--- src/rtl/uart_ctrl_pkg.sv ---
// Shared types and constants for the UART receive frame controller.
package uart_ctrl_pkg;

  typedef enum logic [2:0] {
    ST_IDLE    = 3'd0,
    ST_LEN     = 3'd1,
    ST_PAYLOAD = 3'd2,
    ST_CHK     = 3'd3,
    ST_DISCARD = 3'd4
  } ctrl_state_t;

  localparam logic [2:0] ERR_NONE = 3'd0;
  localparam logic [2:0] ERR_CHK  = 3'd1;
  localparam logic [2:0] ERR_LEN  = 3'd2;
  localparam logic [2:0] ERR_OVF  = 3'd3;
  localparam logic [2:0] ERR_RX   = 3'd4;
  localparam logic [2:0] ERR_TMO  = 3'd5;

  localparam logic [7:0] SYNC_BYTE_DEFAULT = 8'hA5;

endpackage

--- src/rtl/uart_frame_fifo.sv ---
// Commit/rollback FIFO: writes are speculative until commit; reads only see the committed region.
// First-word fall-through read port; pointers carry one extra wrap bit.
module uart_frame_fifo #(
  parameter int DEPTH = 32
) (
  input  logic                       i_clk,
  input  logic                       i_srst,
  input  logic                       i_wr_en,
  input  logic [7:0]                 i_wr_data,
  input  logic                       i_commit,
  input  logic                       i_rollback,
  input  logic                       i_pop,
  output logic [7:0]                 o_rd_data,
  output logic                       o_rd_valid,
  output logic [$clog2(DEPTH):0]     o_free
);

  localparam int AW = $clog2(DEPTH);
  localparam int PW = AW + 1;

  logic [7:0]    r_mem [DEPTH];
  logic [PW-1:0] r_wr_ptr;
  logic [PW-1:0] r_cm_ptr;
  logic [PW-1:0] r_rd_ptr;
  logic          w_pop;

  assign o_rd_valid = (r_rd_ptr != r_cm_ptr);
  assign w_pop      = i_pop && o_rd_valid;
  assign o_rd_data  = o_rd_valid ? r_mem[r_rd_ptr[AW-1:0]] : 8'h00;
  // Committed and uncommitted bytes both occupy space until they are read.
  assign o_free     = PW'(DEPTH) - (r_wr_ptr - r_rd_ptr);

  always_ff @(posedge i_clk) begin
    if (i_wr_en) begin
      r_mem[r_wr_ptr[AW-1:0]] <= i_wr_data;
    end
  end

  always_ff @(posedge i_clk) begin
    if (i_srst) begin
      r_wr_ptr <= '0;
      r_cm_ptr <= '0;
      r_rd_ptr <= '0;
    end else begin
      if (i_rollback) begin
        r_wr_ptr <= r_cm_ptr;
      end else if (i_wr_en) begin
        r_wr_ptr <= r_wr_ptr + 1'b1;
      end
      if (i_commit) begin
        r_cm_ptr <= r_wr_ptr;
      end
      if (w_pop) begin
        r_rd_ptr <= r_rd_ptr + 1'b1;
      end
    end
  end

endmodule

--- src/rtl/uart_rx_frame_ctrl.sv ---
// Frames the UART byte stream (SYNC, LEN, payload, CHK) into a commit/rollback FIFO.
// Optional idle timeout inside a frame: define UART_RX_FRAME_TIMEOUT_EN.
module uart_rx_frame_ctrl
  import uart_ctrl_pkg::*;
#(
  parameter logic [7:0] SYNC_BYTE    = SYNC_BYTE_DEFAULT,
  parameter int         MAX_PAYLOAD  = 16,
  parameter int         FIFO_DEPTH   = 32,
  parameter int         TIMEOUT_CLKS = 104160
) (
  input  logic       IN_CLOCK,
  input  logic       IN_RESET,
  input  logic [7:0] IN_RX_DATA,
  input  logic       IN_RX_DATA_READY,
  input  logic       IN_RX_ERROR,
  output logic [7:0] OUT_DATA,
  output logic       OUT_DATA_VALID,
  input  logic       IN_DATA_READY,
  output logic       OUT_FRAME_DONE,
  output logic [4:0] OUT_FRAME_LEN,
  output logic       OUT_FRAME_ERR,
  output logic [2:0] OUT_ERR_CODE,
  output logic       OUT_BUSY
);

  localparam int PW = $clog2(FIFO_DEPTH) + 1;

  // Byte and frame counters are 5 bits wide, so LEN+1 must stay below 32.
  if (TIMEOUT_CLKS < 2 || MAX_PAYLOAD > 30 ||
      FIFO_DEPTH != (1 << $clog2(FIFO_DEPTH))) begin : g_param_check
    $error("uart_rx_frame_ctrl: unsupported parameter set");
  end

  ctrl_state_t r_state;
  ctrl_state_t w_state_next;
  logic [4:0]  r_cnt;
  logic [4:0]  w_cnt_next;
  logic [4:0]  r_len;
  logic [4:0]  w_len_next;
  logic [7:0]  r_csum;
  logic [7:0]  w_csum_next;
  logic        r_frame_done;
  logic        r_frame_err;
  logic [2:0]  r_err_code;
  logic [4:0]  r_frame_len;

  logic          w_byte;
  logic          w_tmo_hit;
  logic          w_wr_en;
  logic          w_commit;
  logic          w_rollback;
  logic          w_done;
  logic          w_err;
  logic [2:0]    w_err_code;
  logic [PW-1:0] w_free;

  assign w_byte = IN_RX_DATA_READY && !IN_RX_ERROR;

`ifdef UART_RX_FRAME_TIMEOUT_EN
  localparam int TW = $clog2(TIMEOUT_CLKS);
  logic [TW-1:0] r_tmo_cnt;

  always_ff @(posedge IN_CLOCK) begin
    if (IN_RESET || r_state == ST_IDLE || IN_RX_DATA_READY || IN_RX_ERROR) begin
      r_tmo_cnt <= '0;
    end else begin
      r_tmo_cnt <= r_tmo_cnt + 1'b1;
    end
  end

  assign w_tmo_hit = (r_state != ST_IDLE) && (r_tmo_cnt == TW'(TIMEOUT_CLKS - 1));
`else
  assign w_tmo_hit = 1'b0;
`endif

  uart_frame_fifo #(
    .DEPTH (FIFO_DEPTH)
  ) u_fifo (
    .i_clk      (IN_CLOCK),
    .i_srst     (IN_RESET),
    .i_wr_en    (w_wr_en),
    .i_wr_data  (IN_RX_DATA),
    .i_commit   (w_commit),
    .i_rollback (w_rollback),
    .i_pop      (IN_DATA_READY),
    .o_rd_data  (OUT_DATA),
    .o_rd_valid (OUT_DATA_VALID),
    .o_free     (w_free)
  );

  always_ff @(posedge IN_CLOCK) begin
    if (IN_RESET) begin
      r_state      <= ST_IDLE;
      r_cnt        <= '0;
      r_len        <= '0;
      r_csum       <= '0;
      r_frame_done <= 1'b0;
      r_frame_err  <= 1'b0;
      r_err_code   <= ERR_NONE;
      r_frame_len  <= '0;
    end else begin
      r_state      <= w_state_next;
      r_cnt        <= w_cnt_next;
      r_len        <= w_len_next;
      r_csum       <= w_csum_next;
      r_frame_done <= w_done;
      r_frame_err  <= w_err;
      if (w_err) begin
        r_err_code <= w_err_code;
      end
      if (w_done) begin
        r_frame_len <= r_len;
      end
    end
  end

  always_comb begin
    w_state_next = r_state;
    w_cnt_next   = r_cnt;
    w_len_next   = r_len;
    w_csum_next  = r_csum;
    w_wr_en      = 1'b0;
    w_commit     = 1'b0;
    w_rollback   = 1'b0;
    w_done       = 1'b0;
    w_err        = 1'b0;
    w_err_code   = ERR_NONE;

    // Receiver error outranks a byte in the same cycle; a byte outranks the timeout.
    if (r_state != ST_IDLE && IN_RX_ERROR) begin
      w_state_next = ST_IDLE;
      if (r_state != ST_DISCARD) begin
        w_rollback = 1'b1;
        w_err      = 1'b1;
        w_err_code = ERR_RX;
      end
    end else if (w_byte) begin
      case (r_state)
        ST_IDLE: begin
          if (IN_RX_DATA == SYNC_BYTE) begin
            w_state_next = ST_LEN;
          end
        end
        ST_LEN: begin
          if (IN_RX_DATA > 8'(MAX_PAYLOAD)) begin
            w_err        = 1'b1;
            w_err_code   = ERR_LEN;
            w_state_next = ST_IDLE;
          end else if (32'(w_free) < 32'(IN_RX_DATA)) begin
            w_err        = 1'b1;
            w_err_code   = ERR_OVF;
            w_cnt_next   = IN_RX_DATA[4:0] + 5'd1;
            w_state_next = ST_DISCARD;
          end else begin
            w_len_next   = IN_RX_DATA[4:0];
            w_cnt_next   = IN_RX_DATA[4:0];
            w_csum_next  = IN_RX_DATA;
            w_state_next = (IN_RX_DATA == 8'd0) ? ST_CHK : ST_PAYLOAD;
          end
        end
        ST_PAYLOAD: begin
          w_wr_en     = 1'b1;
          w_csum_next = r_csum ^ IN_RX_DATA;
          w_cnt_next  = r_cnt - 5'd1;
          if (r_cnt == 5'd1) begin
            w_state_next = ST_CHK;
          end
        end
        ST_CHK: begin
          w_state_next = ST_IDLE;
          if (IN_RX_DATA == r_csum) begin
            w_commit = 1'b1;
            w_done   = 1'b1;
          end else begin
            w_rollback = 1'b1;
            w_err      = 1'b1;
            w_err_code = ERR_CHK;
          end
        end
        ST_DISCARD: begin
          w_cnt_next = r_cnt - 5'd1;
          if (r_cnt == 5'd1) begin
            w_state_next = ST_IDLE;
          end
        end
        default: begin
          w_state_next = ST_IDLE;
        end
      endcase
    end else if (w_tmo_hit) begin
      w_state_next = ST_IDLE;
      if (r_state != ST_DISCARD) begin
        w_rollback = 1'b1;
        w_err      = 1'b1;
        w_err_code = ERR_TMO;
      end
    end
  end

  assign OUT_FRAME_DONE = r_frame_done;
  assign OUT_FRAME_LEN  = r_frame_len;
  assign OUT_FRAME_ERR  = r_frame_err;
  assign OUT_ERR_CODE   = r_err_code;
  assign OUT_BUSY       = (r_state != ST_IDLE);

endmodule
--- config.mk ---
export PLATFORM = asap7
export DESIGN_NAME = uart_rx_frame_ctrl
export DESIGN_NICKNAME = d
export VERILOG_FILES = /design/src/rtl/uart_ctrl_pkg.sv /design/src/rtl/uart_frame_fifo.sv /design/src/rtl/uart_rx_frame_ctrl.sv
export SDC_FILE = /design/constraint.sdc
export NUM_CORES = 1
export LEC_CHECK = 0
export ABC_AREA = 0
export BUFFER_PORTS_ARGS = -buffer_cell BUFx4_ASAP7_75t_R
export CORE_MARGIN = 1
export CORE_UTILIZATION = 63
export CORNER = WC
export CTS_BUF_LIST = BUFx16f_ASAP7_75t_R
export CTS_CLUSTER_DIAMETER = 15
export CTS_CLUSTER_SIZE = 8
export DETAILED_ROUTE_END_ITERATION = 8
export HOLD_SLACK_MARGIN = 15.0
export PLACE_DENSITY_LB_ADDON = 0.1
export SLEW_MARGIN = 20
export SYNTH_ARGS = -nofsm -noshare
export SYNTH_HDL_FRONTEND = slang
export SYNTH_SLANG_ARGS = --single-unit
export TNS_END_PERCENT = 5
--- constraint.sdc ---
# times in ps, capacitances in fF
create_clock -name IN_CLOCK -period 1015 [get_ports IN_CLOCK]
set_input_delay 152.25 -clock IN_CLOCK [delete_from_list [all_inputs] [get_ports IN_CLOCK]]
set_output_delay 152.25 -clock IN_CLOCK [all_outputs]
set_load 0.5 [all_outputs]
==> summary by stage, run 1 <==
Outcome
The flow ran to the end, and the final reports show no timing, DRC or antenna violations.

CTS
The clock tree from TritonCTS is built. The clock-pin slew reported for the worst setup and hold paths after clock tree synthesis is 14 ps. The later pin in the worst-skew pair is clocked with a latency of 108 ps. The clock net in this run drives a total of 310 sinks. Gates resized during post-CTS repair numbered 0. The number of hold buffers added after CTS was 0.

The number of setup buffers added after CTS is 0. The root buffer cell chosen for the clock tree is BUFx16f. TritonCTS created 44 clock buffers. The clock passes through at most 3 buffers. The H-tree was split into 2 levels.

Critical path
The signal on the critical path passes through BUFx5 -> OA211x2 -> OR3x1 -> AND3x1 -> OR3x1 -> AND3x1 -> BUFx4. On the critical path, the stage with the largest delay is an instance of DFFHQNx3. At the worst endpoint, the required time is 863 ps. The worst setup path is of the flop to output pin kind. The delay contributed by the slowest stage of the critical path is 158 ps. The worst setup path is captured at an output pin. The launching element type of the critical path is a flop. The critical path arrival is 733 ps. The peak fanout along the critical path is 80.

Final layout
The number of antenna diodes in the final layout is 0. The count of placed standard cells in the final layout, fillers left out is 1,952. Summing all multi-input logic gate instances after layout gives 116.3 um2. The filler cells instantiated in the layout total 1,915. Measured on the finished design, the core utilization comes to 0.6681. The final design area excluding fillers is 240.0 um2.

After the last flow step, the layout net total stands at 1,815. The area overhead of the layout relative to synthesis is 5.101%. The sequential cells in the finished layout cover a total of 90.47 um2.

The fraction of final layout cells with drive strength greater than 1 is 0.2511.

Power and ir drop
The power density over the cells is 2790 nW/um2. The worst-case IR drop observed on VDD is 1.668 mV. The cell leakage power is 3394 nW.

Yosys
Synthesis instantiated 31 different standard cells from the library. The fraction of the yosys area taken by sequential cells is 0.3958. The cell taking the most area after synthesis is DFFHQNx1. Of the post-synthesis cell area, the dominant cell type holds 0.3958. After synthesis, the mean cell area works out to 0.1215 um2. Synthesis produced a netlist with a net count of 1,895. The number of standard cells after synthesis is 1,880.

For this run, the number of Yosys warnings is 1. Summing every instance area after synthesis gives 228.4 um2. The synthesized flop and latch total is 310.

After synthesis, the cell types taking the most area are DFFHQNx1 40%, NAND2x1 9.5%, OA211x2 7.9%.

Floorplan
The die width is 21.04 um. The die span in y is 21.04 um. The total core area is 359.3 um2. The area of the die is 442.6 um2. In this run the core area contains 70 standard-cell rows. The initial utilization of the core area, before any placement, comes to 0.6357. During I/O placement, the number of pins put on the boundary was 33.

Global route
The number of global-route vias before repair is 13,520. The global route total overflow is 0. The pin count of the biggest net entering global routing is 81. The first global-routing pass estimated 6964 um of wire.

For this run, the total global-route usage over all layers was measured as 0.1232.

Detailed routing
The count of nets left with antenna violations once routing finished came out at 0. The violation count after the first detailed-routing iteration is 442. The via total after detailed routing is 15,320. Summed over all layers, the routed wires come to 4503 um.

Dividing the detail-routed wire length by the instance count gives 2.307 um. For this run, design rule violations remaining after detail routing come to 0. The first detailed-routing pass ran for 4 iterations.

The ratio of routed vias to standard cells is 7.849.

Timing
The count of final max-slew check failures is 0. For the final routed database, the setup TNS stands at 0 ps. Setup repair after global routing left no endpoint under its margin. For the final database, setup skew stands at 12.31 ps. The number of endpoints with negative hold slack in the final report came to 0. The number of endpoints failing setup at the final stage is 0. Timing would allow up to 1.130 GHz. The relative slew slack is 0.1780. The transition time of the tightest slew-check pin is 263.0 ps. For the finished layout, the period the worst path requires is 884.9 ps. The share of the clock period used by the worst path is 0.8718.

Placed design
After legalization and detailed placement, the total HPWL measured 2742 um. The congestion estimate from routability-driven global placement came to 0.5604. Port buffering added 32 buffers.

The cell count after placement is 1,886. The placed instances occupy a cell area of 223.7 um2.

Worst hold path
The worst hold-check path type is flop to flop.

Job
Max-cap violations in this run came to 0.
==> per-layer routing <==
layer	wire length, um	up-vias	track usage
M4	435	98	0.02264
M7	0	-	0
M1	-	6017	-
M5	100	0	0.02422
M2	1802	8359	0.3071
M3	2165	847	0.2461
M6	0	0	0
==> power by group <==
part	switching [W]	internal [W]
Sequential	0.000000578	0.000289
Combinational	0.00000924	0.00000500
Clock	0.000124	0.000238
==> worst max-delay path, delay by kind of cell (launching register included) <==
kind | cells | cell delay [ps]
AO/OA/AOI/OAI | 1 | 93
AND/OR/NAND/NOR | 4 | 173
flip-flops | 1 | 158
buffers and inverters | 2 | 150
==> layout by cell type (no fill, tap or decap), types with 3 or more instances in the layout <==
cell	n
OR3x1	103
AO21x1	176
AND3x1	68
OA21x2	108
BUFx16f	45
OA22x2	3
AND4x1	17
NAND2x1	249
OR4x1	8
OR2x2	17
XOR2x2	22
BUFx4f	4
OAI21x1	17
BUFx6f	4
NOR2x1	180
INVx2	4
AOI21x1	9
AND2x2	31
BUFx4	32
OA211x2	155
AO32x1	3
AND5x1	3
DFFHQNx1	307
XNOR2x2	11
INVx1	199
AO221x1	8
BUFx2	8
==> area by class of cell <==
type | instances | area share
Sequential cell | 310 | 0.3769
Multi-Input combinational cell | 1199 | 0.4845
Clock buffer | 45 | 0.06014
Timing Repair Buffer | 53 | 0.02296
Inverter | 192 | 0.03517
Clock inverter | 13 | 0.003280
Tap cell | 140 | 0.01701
==> sequential cells by signal, indices dropped and copies added (netlist names), named ones only <==
name             cells
OUT_ERR_CODE         3
OUT_FRAME_DONE       1
OUT_FRAME_ERR        1
OUT_FRAME_LEN        5
r_cnt                5
r_csum               8
r_len                5
r_state              3
u_fifo.r_cm_ptr      6
u_fifo.r_mem       256
u_fifo.r_rd_ptr      6
u_fifo.r_wr_ptr      6
==> per-stage QoR <==
stage               setup slack (ps)  hold WS, ps  power [W]
finish                         130.1        97.65  0.0006696
global route                   121.9        95.12  0.0006828
CTS                            154.6        94.83  0.0006706
detailed placement             197.5        96.71  0.0003128
global placement               213.2        96.52  0.0003127
floorplan                      227.3        93.48  0.0003108
==> final timing paths <==
kind | slack (ps) | depth (start not counted) | endpoint | startpoint
min reg2reg | 98 | 2 | OUT_ERR_CODE[0] | OUT_ERR_CODE[0]
max reg2reg | 186 | 13 | r_csum[2] | u_fifo.r_wr_ptr[0]
max | 130 | 7 | OUT_DATA[4] | flop
min | 98 | 2 | OUT_ERR_CODE[0] | OUT_ERR_CODE[0]
==> synthesized netlist by cell type <==
| cell type | instances |
|---|---|
| DFFHQNx1 | 310 |
| NAND2x1 | 249 |
| INVx1 | 192 |
| NOR2x1 | 180 |
| AO21x1 | 176 |
| BUFx2 | 175 |
| OA211x2 | 155 |
| OA21x2 | 108 |
| OR3x1 | 103 |
| AND3x1 | 68 |
| AND2x2 | 31 |
| XOR2x2 | 22 |
| AND4x1 | 17 |
| OAI21x1 | 17 |
| OR2x2 | 17 |
| XNOR2x2 | 11 |
| AOI21x1 | 9 |
| AO221x1 | 8 |
| OR4x1 | 8 |
| AND5x1 | 3 |
| AO32x1 | 3 |
| BUFx6f | 3 |
| OA22x2 | 3 |
| AOI211x1 | 2 |
| FAx1 | 2 |
| OR5x1 | 2 |
| XNOR2x1 | 2 |
| AOI221x1 | 1 |
| BUFx3 | 1 |
| NOR3x1 | 1 |
| OA31x2 | 1 |
==> cells by family (layout without fill, tap and decap cells) <==
logic type,Yosys count,count (layout),synth area share
and+or+nand+nor,679,679,0.2627
AOI/OAI and AO/OA,483,483,0.2201
buffers and inverters,371,303,0.09494
DFF,310,310,0.3958
xor gates and xnor gates,35,35,0.02471
adders and majority gates,2,2,0.001788
(Power assumes the default switching activity.)
==> inputs of run 2 (changes only) <==
--- a/config.mk
+++ b/config.mk
@@ -7,8 +7,10 @@
 export LEC_CHECK = 0
 export ABC_AREA = 0
 export BUFFER_PORTS_ARGS = -buffer_cell BUFx4_ASAP7_75t_R
+export CELL_PAD_IN_SITES_DETAIL_PLACEMENT = 1
+export CELL_PAD_IN_SITES_GLOBAL_PLACEMENT = 2
 export CORE_MARGIN = 1
-export CORE_UTILIZATION = 63
+export CORE_UTILIZATION = 42
 export CORNER = WC
 export CTS_BUF_LIST = BUFx16f_ASAP7_75t_R
 export CTS_CLUSTER_DIAMETER = 15
==> run 2 against run 1 <==
Critical endpoint is now OUT_DATA[7]. Maximum frequency increased by 3.0%. Sequential power is essentially flat. Flip-flop and latch count unchanged. Count of clock-buffer cells in the layout unchanged. Largest cell class unchanged.
==> summary by stage, run 2 (synthesis gave the netlist of run 1 again) <==
Detailed routing
The final routed wirelength across all metal layers was 5192 um (+15%). The violation count after the first detailed-routing iteration came to 379 (-14%). The count of TritonRoute iterations in the first routing pass came to 4 (unchanged). The residual DRC count is 0 (unchanged). The ratio of routed vias to standard cells is 7.642 (-2.6%). The via total after detailed routing is 15,300 (-0.14%). The detailed-route wire length per cell came to 2.593 um (+12%). The number of nets still failing antenna checks after routing is 0 (unchanged).

Placed design
The cell count after placement was 1,931 (+2.4%). The HPWL after detailed placement is 3225 um (+18%). The weighted congestion reported at the end of routability-driven placement came to 0.5370 (-4.2%). The count of port buffers added during placement is 32 (unchanged).

CTS
The number of clock sinks is 310 (unchanged). The clock latency of the later-clocked register in the worst-skew pair was 110 ps (+2 ps). The root buffer cell chosen for the clock tree is BUFx16f. The clock tree from TritonCTS is built. The count of hold buffers inserted by post-cts repair came to 0 (unchanged). The clock-pin slew reported for the worst setup and hold paths after clock tree synthesis is 14 ps (about the same). The number of H-tree branching levels came to 2 (unchanged). The count of instances resized after the clock tree is built is 0 (unchanged).

The number of setup buffers added after CTS is 0 (unchanged). The number of buffers between clock root and the deepest sink is 3 (unchanged). The number of buffers inserted during clock tree synthesis is 44 (unchanged).

Outcome
The run finished with clean final reports.

Timing
The minimum period implied by the final worst setup slack is 859.4 ps (-25.54 ps). The transition time of the tightest slew-check pin is 244.2 ps (-18.84 ps). The number of endpoints with negative hold slack in the final report is 0 (unchanged). The count of final max-slew check failures is 0 (unchanged).

The number of endpoints failing setup at the final stage came to 0 (unchanged). The final worst clock skew is 12.68 ps (+0.3758 ps). Setup repair after global routing left no endpoint under its margin. The share of the clock period used by the worst path is 0.8467 (-0.02516). The relative slew slack is 0.2369 (+0.05887). The achievable clock frequency came to 1.164 GHz (+3.0%). The sum of negative setup slack came to 0 ps (unchanged). The worst hold margin is 96.34 ps (-1.306 ps).

Global route
The pin count of the biggest net entering global routing was 79 (-2.5%). The total track usage is 0.09655 (-0.02661). The number of global-route vias before repair is 14,100 (+4.2%). The global route total overflow is 0 (unchanged). The wire length of the first global-routing pass is 7860 um (+13%).

Critical path
The peak fanout along the critical path was 36 (-55%). The slowest stage of the critical path belongs to the cell DFFHQNx3. The critical path arrival is 707 ps (-26 ps).

Walking the worst path, the cells encountered are INVx2 -> BUFx5 -> OA211x2 -> OR3x1 -> AND3x1 -> OR3x1 -> AND3x1 -> BUFx4. The kind of cell with the highest combined delay along the critical path is buffers and inverters. The worst setup path category is flop to output pin. The worst setup path is launched from a flop. The required time of the critical path was 863 ps (about the same). The total buffers and inverters traversed by the critical path was 3 (+1).

The delay contributed by the slowest stage of the critical path was 149 ps (-9 ps). The slack of the worst reg-to-reg path is 174 ps (-12 ps). The sort of element at the end of the critical path is an output pin.

Floorplan
The initial core utilization is 0.4226 (-0.2131). The total core area was 540.4 um2 (+50%). The I/O pin count is 33 (unchanged). The area of the die is 641.0 um2 (+45%). The standard-cell row count was 86 (+23%). The die span in y is 25.32 um (+20%). The die width is 25.32 um (+20%).

Power and ir drop
The net switching component of the power is 0.0001436 W (+7.1%). The cell leakage power came to 3454 nW (+1.8%). The design internal power is 0.0005346 W (+0.46%). The portion of total power attributed to sequential cells is 0.426 (-0.008). The maximum VDD drop was 1.303 mV (-22%). The power density over the cells was 2802 nW/um2 (+0.44%).

The combinational fraction of design power is 0.024 (about the same). The switching share of total power is 0.2107 (+0.01050). The share of total power in the clock network is 0.550 (+0.008).

Final layout
In the layout the commonest cells are 307 x DFFHQNx1, 249 x NAND2x1, 206 x INVx1, 180 x NOR2x1, 176 x AO21x1. The area overhead of the layout relative to synthesis is 6.525%. The fraction of final layout cells with drive strength greater than 1 came to 0.2546 (+0.003541). The flip-flop count of the largest register after layout is 256 (unchanged). The net total in the final layout is 1,826 (+0.61%). The count of placed standard cells in the final layout, fillers left out is 2,002 (+2.6%). The commonest non-fill, non-tap cell in the layout is DFFHQNx1. The number of diodes added for antenna fixing is 0 (unchanged).

Worst hold path
The worst hold-check path type is input port to flop.

Job
The max-capacitance violation count was 0 (unchanged).
run 2: cell types whose count changed in the layout (fill, tap and decap cells not counted):
cell / change
BUFx10: +2
INVx1: +7
CKINVDCx16: +2
BUFx2: +6
BUFx12f: +2
INVx8: -2
BUFx4f: +3
BUFx6f: -2
run 2: final timing paths:
kind                  startpoint                  end  depth (start not counted)
min                     IN_RESET      OUT_ERR_CODE[0]                          2
max                         flop          OUT_DATA[7]                          8
max reg2reg   u_fifo.r_wr_ptr[0]            r_csum[0]                         13
min reg2reg  u_fifo.r_mem[27][7]  u_fifo.r_mem[27][7]                          2
run 2: cell type report:
cell class,count,area (um2)
fill,3317,297.2
multi-input combinational,1199,116.3
sequential,310,90.47
clock buffer,45,14.43
inverter,192,8.442
timing repair buffer,64,6.940
tap,172,5.016
clock inverter,20,1.677
run 2: stage by stage:
stage               utilization  power (W)  worst slack (ps)  area, um2
floorplan                     -  0.0003108             227.3      228.4
global placement         0.4164  0.0003132             191.0      225.1
detailed placement       0.4187  0.0003135             184.6      226.3
CTS                      0.4485  0.0006857             151.4      242.4
global route             0.4501  0.0006980             127.6      243.3
finish                   0.4501  0.0006817             155.6      243.3
run 2: power groups by stage:
stage / Combinational [W] / Clock [W] / Sequential, W
floorplan: 0.0000141 / 0 / 0.000297
global placement: 0.0000164 / 0 / 0.000297
detailed placement: 0.0000166 / 0 / 0.000297
CTS: 0.0000167 / 0.000379 / 0.000290
global route: 0.0000174 / 0.000391 / 0.000290
finish: 0.0000165 / 0.000375 / 0.000290
run 2: per-layer routing:
layer | global-route usage | wire length [um] | vias to the layer above
M7 | 0 | 0 | -
M4 | 0.01986 | 247 | 94
M1 | - | - | 6046
M5 | 0.01461 | 84 | 0
M3 | 0.2030 | 2577 | 433
M6 | 0 | 0 | 0
M2 | 0.2292 | 2283 | 8727
==> inputs of run 3 (changes only) <==
--- a/config.mk
+++ b/config.mk
@@ -10,7 +10,7 @@
 export CELL_PAD_IN_SITES_DETAIL_PLACEMENT = 1
 export CELL_PAD_IN_SITES_GLOBAL_PLACEMENT = 2
 export CORE_MARGIN = 1
-export CORE_UTILIZATION = 42
+export CORE_UTILIZATION = 38
 export CORNER = WC
 export CTS_BUF_LIST = BUFx16f_ASAP7_75t_R
 export CTS_CLUSTER_DIAMETER = 15
==> constraint.sdc (replaced) <==
# times in ps, capacitances in fF
create_clock -name IN_CLOCK -period 746 [get_ports IN_CLOCK]
set_input_delay 111.9 -clock IN_CLOCK [delete_from_list [all_inputs] [get_ports IN_CLOCK]]
set_output_delay 111.9 -clock IN_CLOCK [all_outputs]
set_load 0.5 [all_outputs]
==> run 3 against run 2 <==
Total power up 34%. Final cell count increased by 0.95%. Via count increased by 0.95%. Die area grew 9.7%. Critical endpoint is now OUT_DATA[2]. Critical path depth decreased by 1. Critical path type unchanged. Worst setup slack worse by 140 ps. Register-to-register slack worse by 150 ps. Core utilization fell by 3.9 points. First-iteration DRC count decreased by 28%. Flip-flop and latch count unchanged. Largest power group unchanged.
==> summary by stage, run 3 (synthesis gave the netlist of run 1 again) <==
CTS
The number of setup buffers added after CTS was 0 (unchanged). The number of clock sinks is 310 (unchanged). The number of H-tree branching levels was 2 (unchanged).

The clock tree from TritonCTS is built. The tree is rooted in a BUFx16f. The number of buffers inserted during clock tree synthesis is 44 (unchanged). The clock latency of the later-clocked register in the worst-skew pair is 107 ps (-3 ps). The number of buffers between clock root and the deepest sink is 3 (unchanged).

The clock-pin slew reported for the worst setup and hold paths after clock tree synthesis is 14 ps (about the same).

Final layout
The final design area excluding fillers is 244.3 um2 (+0.44%). The fraction of final layout cells with drive strength greater than 1 came to 0.2629 (+0.008256). In the layout the commonest cells are 307 x DFFHQNx1, 249 x NAND2x1, 199 x INVx1, 180 x NOR2x1, 176 x AO21x1. Leaving out fill and tap cells, the most frequent cell in the layout is DFFHQNx1. The flip-flop count of the largest register after layout came to 256 (unchanged). The storage element area is 90.47 um2 (unchanged). The combined area of the multi-input logic cells is 116.3 um2 (unchanged). The fill cell instance count of the final layout is 3,509 (+5.8%). The number of diodes added for antenna fixing is 0 (unchanged). The net total in the final layout is 1,844 (+0.99%). The area overhead of the layout relative to synthesis is 6.991%.

Global route
The wire length of the first global-routing pass is 8063 um (+2.6%). The number of global-route vias before repair is 14,140 (+0.33%). The pin count of the biggest net entering global routing came to 64 (-19%).

The global route total overflow came to 0 (unchanged). The total track usage came to 0.09130 (-0.005252).

Job
The max-capacitance violation count is 0 (unchanged).

Critical path
The delay contributed by the slowest stage of the critical path came to 121 ps (-27 ps). The total buffers and inverters traversed by the critical path is 2 (-1). The launching element type of the critical path is a flop. STA classifies the critical path endpoint as an output pin. The critical path is of the flop to output pin type.

The slack of the worst reg-to-reg path was 25 ps (-149 ps). Traced cell by cell, the critical path runs through BUFx4f -> OA211x2 -> OR3x1 -> AND3x1 -> OR3x1 -> AND3x1 -> BUFx4. The peak fanout along the critical path is 49 (+36%). The slowest stage of the critical path belongs to the cell DFFHQNx3. On the critical path the largest part of the delay comes from simple AND/OR/NAND/NOR gates. The critical path arrival is 622 ps (-86 ps).

The required time of the critical path is 634 ps (-229 ps).

Floorplan
The standard-cell row count was 90 (+4.7%). The area of the die was 703.0 um2 (+9.7%). The I/O pin count is 33 (unchanged). The total core area is 594.4 um2 (+10%).

The initial core utilization is 0.3842 (-0.03839). The die span in y is 26.51 um (+4.7%). The die width is 26.51 um (+4.7%).

Timing
The final worst clock skew is 10.61 ps (-2.067 ps). The relative slew slack came to 0.2774 (+0.04051). The count of final max-slew check failures is 0 (unchanged). The number of endpoints failing setup at the final stage is 0 (unchanged). Setup repair after global routing could not meet its margin everywhere. The transition time of the tightest slew-check pin came to 231.2 ps (-12.96 ps). Derived from the worst setup path, the maximum achievable clock frequency is 1.363 GHz.

The worst setup margin is 12.55 ps (-143.1 ps). The sum of negative setup slack is 0 ps (unchanged). The number of endpoints with negative hold slack in the final report is 0 (unchanged). The share of the clock period used by the worst path is 0.9832. The worst path needs 733.4 ps of the cycle, external delays included.

Detailed routing
The detailed-route wire length per cell is 2.667 um (+2.8%). The number of nets still failing antenna checks after routing is 0 (unchanged). The violation count after the first detailed-routing iteration came to 274 (-28%). The via total after detailed routing is 15,450 (+0.95%). The final routed wirelength across all metal layers is 5390 um (+3.8%). The ratio of routed vias to standard cells is 7.643 (about the same).

The residual DRC count is 0 (unchanged). The count of TritonRoute iterations in the first routing pass is 6 (+2).

Placed design
The HPWL after detailed placement is 3417 um (+5.9%). The pre-CTS worst setup slack is 32.83 ps (-151.8 ps). The weighted congestion reported at the end of routability-driven placement was 0.5473 (+1.9%). The count of port buffers added during placement was 32 (unchanged). The placed standard-cell area came to 227.0 um2 (+0.33%).

Worst hold path
The path class of the tightest hold or removal check is input port to flop.

Power and ir drop
The cell leakage power is 3482 nW (+0.82%). The power density over the cells is 3745 nW/um2 (+34%). The post-layout total power was 0.0009150 W (+34%). The maximum VDD drop is 1.981 mV (+52%).

Outcome
The run finished with clean final reports.
## run 3: final cells by class
type                       instances  area share
multi-input combinational       1199      0.4760
sequential                       310      0.3703
clock buffer                      45     0.05908
timing repair buffer              82     0.03539
inverter                         192     0.03461
tap                              180     0.02148
clock inverter                    13    0.003222
## run 3: worst paths after layout
kind | start | endpoint | cells after the start
worst max-delay path | flop | OUT_DATA[2] | 7
worst min-delay path | IN_RESET | OUT_ERR_CODE[0] | 2
worst max register to register | u_fifo.r_rd_ptr[1] | r_len[0] | 13
worst min register to register | u_fifo.r_mem[27][5] | u_fifo.r_mem[27][5] | 2
## run 3: metrics by stage
step / instances / hold WS [ps] / utilization
floorplan: 1880 / 93.48 / -
global placement: 1953 / 96.68 / 0.3819
detailed placement: 1953 / 96.78 / 0.3819
CTS: 2011 / 52.99 / 0.4081
global route: 2021 / 56.15 / 0.4110
finish: 2021 / 58.28 / 0.4110
## run 3: metal layers
layer  global-route usage  up-vias  part of all wire  wire length, um
M3                 0.1841      451              0.48             2591
M6                      0        0                 0                0
M1                      -     6075                 -                -
M4                0.01742       82             0.047              251
M7                      0        -                 0                0
M5                0.01412        0             0.017               91
M2                 0.2264     8838              0.46             2455
## run 3: what timing repair did
item	4_1_cts	5_1_grt
hold endpoints to repair	0	0
hold buffers	0	0
endpoints found under the setup margin	8	8
gates resized for setup	8	6
## run 3: report_power, final
group          total (W)  internal, W  switching [W]
logic          0.0000230   0.00000733      0.0000135
clock network   0.000497     0.000324       0.000173
registers       0.000395     0.000393    0.000000774
total           0.000915     0.000724       0.000187
